===== src/rtl/prbs_pkg.sv =====
// Shared definitions for the PRBS-15 pattern link (transmit block and link checker).
package prbs_pkg;

  localparam int PRBS_W    = 15;
  localparam int TAP_HI    = 14;
  localparam int TAP_LO    = 13;
  localparam int BYTE_W    = 8;
  localparam int PAT_BYTES = 4;

  localparam logic [PRBS_W-1:0] PRBS_SEED_DEFAULT = 15'h7FFF;

  typedef enum logic [1:0] {
    ST_IDLE    = 2'd0,
    ST_PATTERN = 2'd1,
    ST_PRBS    = 2'd2,
    ST_DONE    = 2'd3
  } tx_state_e;

  function automatic logic [BYTE_W-1:0] pattern_byte(input logic [31:0] word,
                                                     input logic [1:0]  idx);
    return word[BYTE_W*idx +: BYTE_W];
  endfunction

endpackage


===== src/rtl/prbs_pattern_tx_lfsr.sv =====
// PRBS-15 (x^15+x^14+1) eight-step unroll; the first generated bit lands in byte_out[7].
module prbs15_lfsr
  import prbs_pkg::*;
(
  input  logic [PRBS_W-1:0] lfsr_state,
  output logic [PRBS_W-1:0] next_state,
  output logic [BYTE_W-1:0] byte_out
);

  always_comb begin
    logic [PRBS_W-1:0] s;
    logic              fb;
    s        = lfsr_state;
    fb       = 1'b0;
    byte_out = '0;
    for (int i = 0; i < BYTE_W; i++) begin
      fb                     = s[TAP_HI] ^ s[TAP_LO];
      byte_out[BYTE_W-1-i]   = fb;
      s                      = {s[PRBS_W-2:0], fb};
    end
    next_state = s;
  end

endmodule


===== src/rtl/prbs_pattern_tx.sv =====
// Pattern/PRBS-15 transmitter: n repetitions of a 4-byte pattern, then PRBS_BYTES PRBS bytes,
// one byte per valid/ready beat, with byte_num/seq_num sideband matching the link checker.
module prbs_pattern_tx
  import prbs_pkg::*;
#(
  parameter int                PRBS_BYTES = 16,
  parameter logic [PRBS_W-1:0] SEED       = PRBS_SEED_DEFAULT
) (
  input  logic        clk,
  input  logic        rst,
  input  logic        start,
  input  logic [31:0] pattern,
  input  logic [7:0]  n,
  input  logic        tx_ready,
  output logic [7:0]  data_out,
  output logic        data_valid,
  output logic [1:0]  byte_num,
  output logic [7:0]  seq_num,
  output logic        prbs_phase,
  output logic        busy,
  output logic        done
);

  localparam logic [7:0] LAST_PRBS = 8'(PRBS_BYTES - 1);

  tx_state_e          state_q, state_d;
  logic [31:0]        pat_q, pat_d;
  logic [7:0]         n_q, n_d;
  logic [PRBS_W-1:0]  lfsr_q, lfsr_d;
  logic [7:0]         prbs_cnt_q, prbs_cnt_d;
  logic [7:0]         data_out_q, data_out_d;
  logic               data_valid_q, data_valid_d;
  logic [1:0]         byte_num_q, byte_num_d;
  logic [7:0]         seq_num_q, seq_num_d;
  logic               prbs_phase_q, prbs_phase_d;
  logic               busy_q, busy_d;
  logic               done_q, done_d;

  logic [PRBS_W-1:0]  lfsr_next_s;
  logic [BYTE_W-1:0]  lfsr_byte_s;
  logic               accept_s;
  logic [1:0]         byte_num_inc_s;

  // lfsr_q always holds the state the next presented PRBS byte is generated from;
  // it advances exactly once per byte, as that byte is put on data_out.
  prbs15_lfsr u_lfsr (
    .lfsr_state (lfsr_q),
    .next_state (lfsr_next_s),
    .byte_out   (lfsr_byte_s)
  );

  assign accept_s       = data_valid_q & tx_ready;
  assign byte_num_inc_s = byte_num_q + 2'd1;

  // Next-state and registered-output computation.
  always_comb begin
    state_d      = state_q;
    pat_d        = pat_q;
    n_d          = n_q;
    lfsr_d       = lfsr_q;
    prbs_cnt_d   = prbs_cnt_q;
    data_out_d   = data_out_q;
    data_valid_d = data_valid_q;
    byte_num_d   = byte_num_q;
    seq_num_d    = seq_num_q;
    prbs_phase_d = prbs_phase_q;
    busy_d       = busy_q;
    done_d       = 1'b0;

    case (state_q)
      ST_IDLE: begin
        if (start) begin
          pat_d        = pattern;
          n_d          = n;
          prbs_cnt_d   = 8'd0;
          byte_num_d   = 2'd0;
          seq_num_d    = 8'd0;
          data_valid_d = 1'b1;
          busy_d       = 1'b1;
          if (n != 8'd0) begin
            state_d      = ST_PATTERN;
            lfsr_d       = SEED;
            data_out_d   = pattern[7:0];
            prbs_phase_d = 1'b0;
          end else begin
            state_d      = ST_PRBS;
            lfsr_d       = lfsr_next_s;
            data_out_d   = lfsr_byte_s;
            prbs_phase_d = 1'b1;
          end
        end else begin
          busy_d = 1'b0;
        end
      end

      ST_PATTERN: begin
        if (accept_s) begin
          if ((byte_num_q == 2'd3) && (seq_num_q == (n_q - 8'd1))) begin
            state_d      = ST_PRBS;
            byte_num_d   = 2'd0;
            seq_num_d    = 8'd0;
            prbs_phase_d = 1'b1;
            lfsr_d       = lfsr_next_s;
            data_out_d   = lfsr_byte_s;
          end else begin
            byte_num_d = byte_num_inc_s;
            data_out_d = pattern_byte(pat_q, byte_num_inc_s);
            if (byte_num_q == 2'd3) begin
              seq_num_d = seq_num_q + 8'd1;
            end else begin
              seq_num_d = seq_num_q;
            end
          end
        end else begin
          state_d = ST_PATTERN;
        end
      end

      ST_PRBS: begin
        if (accept_s) begin
          if (prbs_cnt_q == LAST_PRBS) begin
            state_d      = ST_DONE;
            data_valid_d = 1'b0;
            prbs_phase_d = 1'b0;
            data_out_d   = 8'd0;
            done_d       = 1'b1;
          end else begin
            prbs_cnt_d = prbs_cnt_q + 8'd1;
            lfsr_d     = lfsr_next_s;
            data_out_d = lfsr_byte_s;
          end
        end else begin
          state_d = ST_PRBS;
        end
      end

      ST_DONE: begin
        state_d    = ST_IDLE;
        busy_d     = 1'b0;
        lfsr_d     = SEED;
        prbs_cnt_d = 8'd0;
      end

      default: begin
        state_d = ST_IDLE;
      end
    endcase
  end

  // State and output registers.
  always_ff @(posedge clk or posedge rst) begin
    if (rst) begin
      state_q      <= ST_IDLE;
      pat_q        <= 32'd0;
      n_q          <= 8'd0;
      lfsr_q       <= SEED;
      prbs_cnt_q   <= 8'd0;
      data_out_q   <= 8'd0;
      data_valid_q <= 1'b0;
      byte_num_q   <= 2'd0;
      seq_num_q    <= 8'd0;
      prbs_phase_q <= 1'b0;
      busy_q       <= 1'b0;
      done_q       <= 1'b0;
    end else begin
      state_q      <= state_d;
      pat_q        <= pat_d;
      n_q          <= n_d;
      lfsr_q       <= lfsr_d;
      prbs_cnt_q   <= prbs_cnt_d;
      data_out_q   <= data_out_d;
      data_valid_q <= data_valid_d;
      byte_num_q   <= byte_num_d;
      seq_num_q    <= seq_num_d;
      prbs_phase_q <= prbs_phase_d;
      busy_q       <= busy_d;
      done_q       <= done_d;
    end
  end

  assign data_out   = data_out_q;
  assign data_valid = data_valid_q;
  assign byte_num   = byte_num_q;
  assign seq_num    = seq_num_q;
  assign prbs_phase = prbs_phase_q;
  assign busy       = busy_q;
  assign done       = done_q;

endmodule


===== config.mk =====
export PLATFORM = ihp-sg13g2
export DESIGN_NAME = prbs_pattern_tx
export DESIGN_NICKNAME = d
export VERILOG_FILES = /design/src/rtl/prbs_pkg.sv /design/src/rtl/prbs_pattern_tx_lfsr.sv /design/src/rtl/prbs_pattern_tx.sv
export SDC_FILE = /design/constraint.sdc
export NUM_CORES = 1
export LEC_CHECK = 0
export ABC_AREA = 1
export BUFFER_PORTS_ARGS = -buffer_cell sg13g2_buf_2
export CORE_MARGIN = 20
export CORE_UTILIZATION = 33
export CTS_CLUSTER_SIZE = 4
export DETAILED_ROUTE_END_ITERATION = 10
export PLACE_DENSITY_LB_ADDON = 0.1
export SYNTH_ARGS = -nofsm -noshare
export SYNTH_HDL_FRONTEND = slang
export SYNTH_HIERARCHICAL = 1
export SYNTH_SLANG_ARGS = --single-unit
export TNS_END_PERCENT = 1

===== constraint.sdc =====
create_clock -name clk -period 3.51 [get_ports clk]
set_clock_uncertainty 0.15 [all_clocks]
set_input_delay 0.702 -clock clk [delete_from_list [all_inputs] [get_ports clk]]
set_output_delay 0.702 -clock clk [all_outputs]
set_load 0.1 [all_outputs]

Yosys cells after proc, flatten, opt, wreduce, memory -nomap -nowiden:

Index checks and enable logic that the tools add are counted.

* flip-flop bits (word level): 87
* latch bits: 0
* memory bits (writable): 0
* memory bits (read-only): 0
* input bits: 44
* output and inout port bits: 22
* word-level logic and storage cells: 105
* memories kept: 0

* add/sub/neg operators: 4
* $mul: 0
* div/mod/pow operators: 0
* magnitude comparators: 0
* equality and inequality tests: 15
* shift-type cells: 1
* multiplexer cells: 47
* bitwise logic cells: 9
* reductions and logical operators: 17

Operators by type and width (number)
* $mux 8: 12
* $mux 15: 6
* $pmux 15 s4: 1
* $pmux 8 s3: 2
* $shiftx 32x6->8: 1
* $mux 2: 9
* $add 8x1->8 const B: 2
* $pmux 8 s2: 1
* $reduce_and 4->1: 4
* $ne 2x2->1 const B: 6
* $mux 1: 11
* $ne 3x3->1 const B: 3
* $eq 8x4->1 const B: 1
* $eq 8x8->1: 1
* $pmux 2 s4: 1
* $reduce_bool 8->1: 1
* $sub 8x1->8 const B: 1
* $xor 1x1->1: 8
* $eq 2x2->1 const B: 3
* $reduce_and 3->1: 2
* $reduce_and 6->1: 1
* $reduce_bool 2->1: 3
* $reduce_bool 3->1: 2
* $reduce_and 5->1: 1
* other kinds (9): 10

Logic depth before layout (Yosys ltp):

Gate-level depths: netlist of the first run.

* word-level depth: 6
* gate-level depth with buffers: 16
* gate-level depth less buffers: 16

Cells and area by module:

Netlist of the first run, hierarchy kept.

By module, submodules not included
* prbs_pattern_tx: instances 1, cells an instance 482, area an instance 7844.9 um2
* prbs15_lfsr: instances 1, cells an instance 23, area an instance 225.0 um2

Least setup slack after synthesis of the first run:

No wires, ideal clock.

* path kind: in2reg
* start point: input tx_ready
* end point: register prbs_cnt_q[7]
* arrival: 1.664 ns
* path slack: 1.574 ns
* cell stages on the path: 11
* path through: nand2_1 > inv_1 > o21ai_1 > nor2_1 > nand2_1 > nor2_1 > nand2_1 > nor2b_1 > nand2_1 > xor2_1 > nor2_1

* longest elaborated chain between the ends: 3

RTL lines
* start, declared: RTL line prbs_pattern_tx.sv:14 `input logic tx_ready,`
* $and 1x1->1: RTL line prbs_pattern_tx.sv:52 `assign accept_s = data_valid_q & tx_ready;`
* $ne 2x2->1 (no source line)
* $reduce_and 4->1 (no source line)
* end signal, assigned: RTL line prbs_pattern_tx.sv:170 `prbs_cnt_q <= prbs_cnt_d;`
* end, declared: RTL line prbs_pattern_tx.sv:30 `logic [7:0] prbs_cnt_q, prbs_cnt_d;`

Every way passes these cells.
A chain may end at the register's enable or synchronous reset.

Worst setup path after layout of the first run:

* start point: input n[7]
* end point: register lfsr_q[7]

* longest elaborated chain between the ends: 4

RTL lines
* start, declared: RTL line prbs_pattern_tx.sv:13 `input logic [7:0] n,`
* $reduce_bool 8->1: RTL line prbs_pattern_tx.sv:80 `if (n != 8'd0) begin`
* $mux 15: RTL line prbs_pattern_tx.sv:80
* $mux 15: RTL line prbs_pattern_tx.sv:72 `if (start) begin`
* $pmux 15 s4: RTL line prbs_pattern_tx.sv:70 `case (state_q)`
* end signal, assigned: RTL line prbs_pattern_tx.sv:169 `lfsr_q <= lfsr_d;`
* end, declared: RTL line prbs_pattern_tx.sv:29 `logic [PRBS_W-1:0] lfsr_q, lfsr_d;`

Every way passes these cells. The select of a mux whose other input is x is not followed.

==> qor.csv, run 1 <==
stage,metric,value,unit
status,status,finished with violations,
status,failing checks,fanout limit,
logic_synthesis,post-synthesis compound-gate area fraction,11.91,%
floorplan,Die Y,196.4,um
floorplan,DIE AREA,0.03857,mm^2
floorplan,Starting Density,34.22,%
logic_synthesis,"Distinct cells, synth",28,
logic_synthesis,cells taking the most area after synthesis,"dfrbpq_1 53%, mux2_1 6.3%, nand2_1 5.7%",
logic_synthesis,Mapped Cells,505,
route,routed wire length,15.71,mm
timing,Final min period,2.026,ns
grt,first-pass GRT wire length,24.83,mm
route,First-pass DRT Iterations,4,
worst_hold_path,Hold WC Path Type,flop to flop,
cts,post-CTS setup buffers,0,
logic_synthesis,cell area after synthesis,0.008070,mm^2
route,final routed wire length divided by cell count,26.31,um
logic_synthesis,"flops & latches, synth",87,
timing,Final setup viols,0,
cts,CTS H-Tree Depth,4,
floorplan,Horiz. Die Dim,196.4,um
timing,Final TNS setup,0,ns
power,total power,4540,uW
cts,CTS Buf Count,17,
route,via/cell ratio,5.915,
setup_path,CP max FO,8,
grt,GRT Total Usage,5.665,%
logic_synthesis,Yosys top cell by area,dfrbpq_1,
setup_path,CP startpoint kind,primary input,
setup_path,Worst Path Required,3.52,ns
final_layout,Nets,634,
logic_synthesis,Simple-Gate Fraction of Synth Area,19.02,%
timing,Rel. slew slack,82.11,%
setup_path,CP Capture Type,flop,
setup_path,Top delay family on crit path,simple AND/OR/NAND/NOR gates,
cts,CTS sink cnt,87,
setup_path,critical path arrival,2.03,ns
placed_design,Placer Congestion,0.4884,
logic_synthesis,Commonest cells post-synth,"87 x dfrbpq_1, 63 x nand2_1, 61 x inv_1, 46 x nor2_1, 37 x a21oi_1",
timing,Slew Limit Fails,0,
setup_path,CP most frequent cell,o21ai_1,
setup_path,cells along the critical path,"buf_2, nor4_1, nand2_1, o21ai_1, buf_1, nand2b_1, o21ai_1",
logic_synthesis,mux contribution to synthesized area,6.295,%
timing,Fmax,493.6,MHz
setup_path,max incr delay on CP,0.35,ns
logic_synthesis,dominant synthesized flop cell,dfrbpq_1,
power,VDD IR max,5688,uV
grt,largest net degree at the start of global routing,17,
logic_synthesis,most frequent cell after synthesis,dfrbpq_1,
placed_design,port bufs,65,
floorplan,standard-cell rows,40,
route,post-route ant nets,0,
final_layout,Layout area overhead,16.93,%
cts,TritonCTS clock tree,done,
route,Post-route DRC,0,
logic_synthesis,xor-xnor portion of the synthesized cell area,2.698,%
timing,RSZ-0062 raised after global routing,false,
cts,clock insertion delay at the later pin of the skew report,0.30,ns
logic_synthesis,"Seq/Total Area, Yosys",52.81,%
logic_synthesis,syn avg cell area,15.98,um^2
timing,pins over their fanout limit,1,
logic_synthesis,largest family of logic cells by synthesized area,simple AND/OR/NAND/NOR gates,
cts,cts repair resizes,0,
cts,clock buffer depth,2,
flow_run,Max Cap Viol,0,
placed_design,Post-Place Setup Slack,1.164,ns
power,Cell Pwr Density,481.1,mW/mm^2
cts,Worst-path clk slew,0.03,ns
placed_design,dpl hpwl,12.38,mm
floorplan,# Taps,0,
floorplan,I/O pins,66,
setup_path,CP max stage cell,o21ai_1,
timing,worst slew pin tran,0.4486,ns
floorplan,Core ar.,0.02359,mm^2
final_layout,# diodes,0,
final_layout,fraction of layout cells with a size suffix above 1,15.41,%
logic_synthesis,synthesized net count,549,
timing,worst setup margin,1.484,ns
cts,Root Buffer,buf_8,
logic_synthesis,Synth warnings,4,
route,Vias,3531,
setup_path,Bufs and invs on worst path,2,
logic_synthesis,Synth top area share,52.81,%
route,DR iter-0 viols,147,
grt,vias in the first global route,3909,
grt,initial antenna violation count,0,
setup_path,Setup CP Type,primary input to flop,
cts,hold buffer count at CTS,0,
timing,fin crit share,57.71,%
power,Leak Pwr,0.9369,uW
timing,Final Hold Fails,0,
grt,total gr overflow,0,
-- per-layer routing --
layer   wire, um  track usage [%]  vias up
Metal4       171                0        0
Metal5         0                0        -
Metal3      7445            9.648       23
Metal1         -                -     1894
Metal2      8091            13.41     1614
-- layout by cell type, fill, tap and decap left out, drive strengths merged, types with 2 or more instances in the layout --
cell type,n
a21oi,38
a221oi,8
a22oi,16
and2,8
and3,4
buf,113
dfrbpq,87
inv,71
mux2,28
nand2,68
nand2b,17
nand3,11
nand3b,2
nor2,48
nor2b,13
nor3,11
nor4,3
o21ai,34
xnor2,6
xor2,9
-- power by group --
part | switching (uW) | total (uW) | internal [uW]
registers | 152 | 2050 | 1900
clock network | 320 | 1010 | 690
logic | 948 | 1480 | 534
total | 1420 | 4540 | 3120
-- area by class of cell --
cell class | count | area [um^2]
fillers | 1472 | 14150
flip-flops and latches | 87 | 4262
inverters | 62 | 339.3
clock buffers | 17 | 749.3
clock inverters | 9 | 48.99
repair buffers | 96 | 814.7
multi-input cells | 326 | 3222
-- sequential cells by signal (all words and copies together) (netlist names), 2 cells and up --
register	count
byte_num	2
data_out	8
lfsr_q	15
n_q	8
pat_q	32
prbs_cnt_q	8
seq_num	8
state_q	2
-- path summary, 6_finish.rpt --
path                       startpoint          end  slack, ns  cells past startpoint
max                              n[7]    lfsr_q[7]       1.48                      7
min                          pat_q[5]     pat_q[5]       0.14                      2
max reg2reg                    n_q[1]    lfsr_q[7]       1.68                     13
min reg2reg                  pat_q[5]     pat_q[5]       0.14                      2
max in group asynchronous         rst       n_q[5]       1.85                      5
min in group asynchronous         rst  data_out[0]       0.59                      2
-- kinds of logic (layout without fill, tap and decap cells) --
kind of cell	count (synthesis)	in the layout
buf+inv	92	184
flops	87	87
xor+xnor	15	15
compound gates	97	97
mux	28	28
simple gates	186	186
-- worst min-delay path, stage by stage (launching register included) --
cell	delay (ns)
dfrbpq_1	0.17
inv_1	0.03
a21oi_1	0.05
-- per-stage QoR --
stage                     util (%)  cells  hold slack, ns  instance area [um^2]
final                        40.01    597          0.1365                  9437
after global routing         40.01    597          0.1520                  9437
after CTS                    40.01    597          0.1394                  9437
after detailed placement     36.62    571          0.1308                  8638
after floorplan                  -    505          0.1161                  8070
after global placement       36.62    571          0.1277                  8638
(Power assumes the default switching activity.)
==> run 2: changes to the inputs <==
--- a/config.mk
+++ b/config.mk
@@ -5,7 +5,7 @@
 export SDC_FILE = /design/constraint.sdc
 export NUM_CORES = 1
 export LEC_CHECK = 0
-export ABC_AREA = 1
+export ABC_AREA = 0
 export BUFFER_PORTS_ARGS = -buffer_cell sg13g2_buf_2
 export CORE_MARGIN = 20
 export CORE_UTILIZATION = 33
==> constraint.sdc (replaced) <==
create_clock -name clk -period 2.04 [get_ports clk]
set_clock_uncertainty 0.15 [all_clocks]
set_input_delay 0.408 -clock clk [delete_from_list [all_inputs] [get_ports clk]]
set_output_delay 0.408 -clock clk [all_outputs]
set_load 0.1 [all_outputs]
==> run 2 against run 1 <==
The run still ends with fanout limit unresolved. Flip-flop and latch count is the same. Combinational power grew 98%. Total power rose by 83%. Register-to-register slack lost 1.5 ns. Critical path depth is the same. Area after synthesis up 8.4%. Clock-buffer cell count is the same. Design area is 7.7% higher. Via count grew 8.3%. Critical path type is now flop to flop. Final cell count decreased by 0.84%. Core utilization fell by 0.53 points.
==> qor.csv, run 2 <==
stage,metric,value,unit
status,status,finished with violations,
status,failing checks,fanout limit,
power,VDD IR max,9789,uV
floorplan,Die Y,202.8,um
setup_path,Setup CP Type,flop to flop,
cts,Root Buffer,buf_8,
final_layout,Layout area overhead,16.24,%
flow_run,Max Cap Viol,0,
timing,RSZ-0062 raised after global routing,false,
logic_synthesis,post-synthesis compound-gate area fraction,13.15,%
setup_path,CP max FO,8,
placed_design,Placer Congestion,0.5228,
cts,clock insertion delay at the later pin of the skew report,0.30,ns
final_layout,"commonest non-fill, non-tap cell in the layout",dfrbpq_1,
floorplan,DIE AREA,0.04113,mm^2
final_layout,final instance area,0.01017,mm^2
timing,fin crit share,91.35,%
route,First-pass DRT Iterations,4,
logic_synthesis,dominant synthesized flop cell,dfrbpq_1,
timing,Final TNS setup,0,ns
grt,vias in the first global route,4132,
placed_design,port bufs,65,
final_layout,Top Registers,"pat_q x32, lfsr_q x15",
logic_synthesis,"Distinct cells, synth",32,
power,Cell Pwr Density,817.3,mW/mm^2
worst_hold_path,Hold WC Path Type,primary input to flop,
cts,Worst-path clk slew,0.03,ns
route,routed wire length,17.39,mm
timing,worst slew pin tran,0.5273,ns
logic_synthesis,Commonest cells post-synth,"87 x dfrbpq_1, 43 x buf_1, 42 x mux2_1, 35 x inv_1, 30 x o21ai_1",
logic_synthesis,largest family of logic cells by synthesized area,simple AND/OR/NAND/NOR gates,
logic_synthesis,synthesized net count,535,
logic_synthesis,cells taking the most area after synthesis,"dfrbpq_1 49%, mux2_1 8.7%, a21o_1 3.9%",
logic_synthesis,syn avg cell area,17.82,um^2
timing,Final Hold Fails,0,
cts,TritonCTS clock tree,done,
final_layout,# diodes,0,
setup_path,CP max stage cell,nor4_2,
logic_synthesis,Yosys top cell by area,dfrbpq_1,
setup_path,critical path arrival,1.90,ns
setup_path,max incr delay on CP,0.30,ns
timing,Rel. slew slack,78.97,%
route,DR iter-0 viols,129,
logic_synthesis,"flops & latches, synth",87,
route,Vias,3824,
floorplan,Starting Density,33.96,%
logic_synthesis,most frequent cell after synthesis,dfrbpq_1,
final_layout,most frequent cells in the layout,"87 x dfrbpq_1, 70 x buf_2, 57 x buf_1",
logic_synthesis,Mapped Cells,491,
placed_design,Post-Place Setup Slack,0.1055,ns
setup_path,Bufs and invs on worst path,1,
route,via/cell ratio,6.459,
cts,CTS sink cnt,87,
cts,hold buffer count at CTS,0,
logic_synthesis,cell area after synthesis,0.008747,mm^2
cts,cts repair resizes,0,
grt,largest net degree at the start of global routing,17,
route,Post-route DRC,0,
placed_design,dpl hpwl,13.56,mm
logic_synthesis,"Seq/Total Area, Yosys",48.73,%
route,post-route ant nets,0,
timing,Final setup viols,0,
final_layout,fraction of layout cells with a size suffix above 1,15.71,%
route,final routed wire length divided by cell count,29.37,um
floorplan,I/O pins,66,
cts,CTS H-Tree Depth,4,
floorplan,standard-cell rows,42,
timing,worst setup margin,0.1764,ns
timing,Final min period,1.864,ns
placed_design,Placed Area,0.009348,mm^2
grt,initial antenna violation count,0,
grt,total gr overflow,0,
power,Leak Pwr,1.035,uW
cts,clock buffer depth,2,
final_layout,largest reg by FF count,pat_q,
timing,pins over their fanout limit,1,
setup_path,Top delay family on crit path,simple AND/OR/NAND/NOR gates,
setup_path,Worst Path Required,2.08,ns
power,total power,8310,uW
logic_synthesis,xor-xnor portion of the synthesized cell area,3.319,%
logic_synthesis,Simple-Gate Fraction of Synth Area,15.37,%
setup_path,CP startpoint kind,flop,
floorplan,Horiz. Die Dim,202.8,um
final_layout,Nets,629,
grt,GRT Total Usage,5.792,%
setup_path,cells along the critical path,"nor4_2, a221oi_1, nand3b_1, and3_2, o21ai_1, buf_1, a21o_1",
final_layout,max FFs per register,32,
logic_synthesis,Synth top area share,48.73,%
setup_path,CP Capture Type,flop,
timing,Slew Limit Fails,0,
grt,first-pass GRT wire length,27.18,mm
timing,Fmax,536.6,MHz
logic_synthesis,Synth warnings,4,
logic_synthesis,mux contribution to synthesized area,12.20,%
cts,CTS Buf Count,17,
floorplan,Core ar.,0.02576,mm^2
floorplan,# Taps,0,
-- run 2: cell types whose count changed after synthesis, sizes merged, moves of 9 or more --
cell	previous run	this run
a21oi	38	25
mux2	28	42
nor2b	13	4
a21o	1	27
nand4	1	21
a22oi	16	7
inv	62	35
or2	0	18
nand2	68	24
buf	30	53
nor2	48	13
-- run 2: routing by layer --
metal / track usage [%] / wire length, um / up-vias / part of all wire [%]
Metal2: 13.19 / 8727 / 1790 / 50
Metal4: 0 / 161 / 0 / 0.93
Metal5: 0 / 0 / - / 0
Metal1: - / - / 2002 / -
Metal3: 10.25 / 8499 / 32 / 49
-- run 2: final cells by class --
| type | instances | area (um^2) |
|---|---|---|
| fill | 1599 | 15590 |
| sequential | 87 | 4262 |
| multi-input combinational | 316 | 3852 |
| timing repair buffer | 128 | 1063 |
| clock buffer | 17 | 749.3 |
| inverter | 35 | 192.3 |
| clock inverter | 9 | 48.99 |
-- run 2: through the flow --
stage               std cells  utilization [%]  hold slack (ns)
finish                    592            39.48           0.1370
global route              592            39.48           0.1068
CTS                       590            39.39           0.1188
detailed placement        564            36.29           0.1335
global placement          564            36.29           0.1290
floorplan                 491                -           0.1131
-- run 2: path summary, 6_finish.rpt --
kind | startpoint | end | slack [ns] | depth (start not counted)
min | n[4] | n_q[4] | 0.14 | 3
max in group asynchronous | rst | n_q[5] | 0.99 | 4
min reg2reg | prbs_cnt_q[3] | prbs_cnt_q[3] | 0.14 | 2
min in group asynchronous | rst | prbs_cnt_q[2] | 0.19 | 2
max | n_q[0] | lfsr_q[0] | 0.18 | 7
max reg2reg | n_q[0] | lfsr_q[0] | 0.18 | 7
-- run 2: logic make-up (layout without fill, tap and decap cells) --
| logic type | count (synthesis) | in the layout |
|---|---|---|
| simple gates | 141 | 141 |
| compound gates | 105 | 105 |
| buf+inv | 88 | 189 |
| flops | 87 | 87 |
| mux | 50 | 50 |
| xor+xnor | 20 | 20 |
-- run 2: power by group --
| group | switching (uW) | internal (uW) |
|---|---|---|
| Combinational | 1710 | 1220 |
| Sequential | 311 | 3320 |
| Clock | 566 | 1190 |
| Total | 2590 | 5720 |
-- run 2: repair_timing --
action	CTS	global route
hold endpoints to repair	0	0
setup buffers	0	2
setup endpoints to repair	0	7
-- run 2: worst reg2reg max path: stages (launching register included) --
cell	delay [ns]
dfrbpq_1	0.21
nor4_2	0.30
a221oi_1	0.17
nand3b_1	0.19
and3_2	0.16
o21ai_1	0.22
buf_1	0.21
a21o_1	0.14
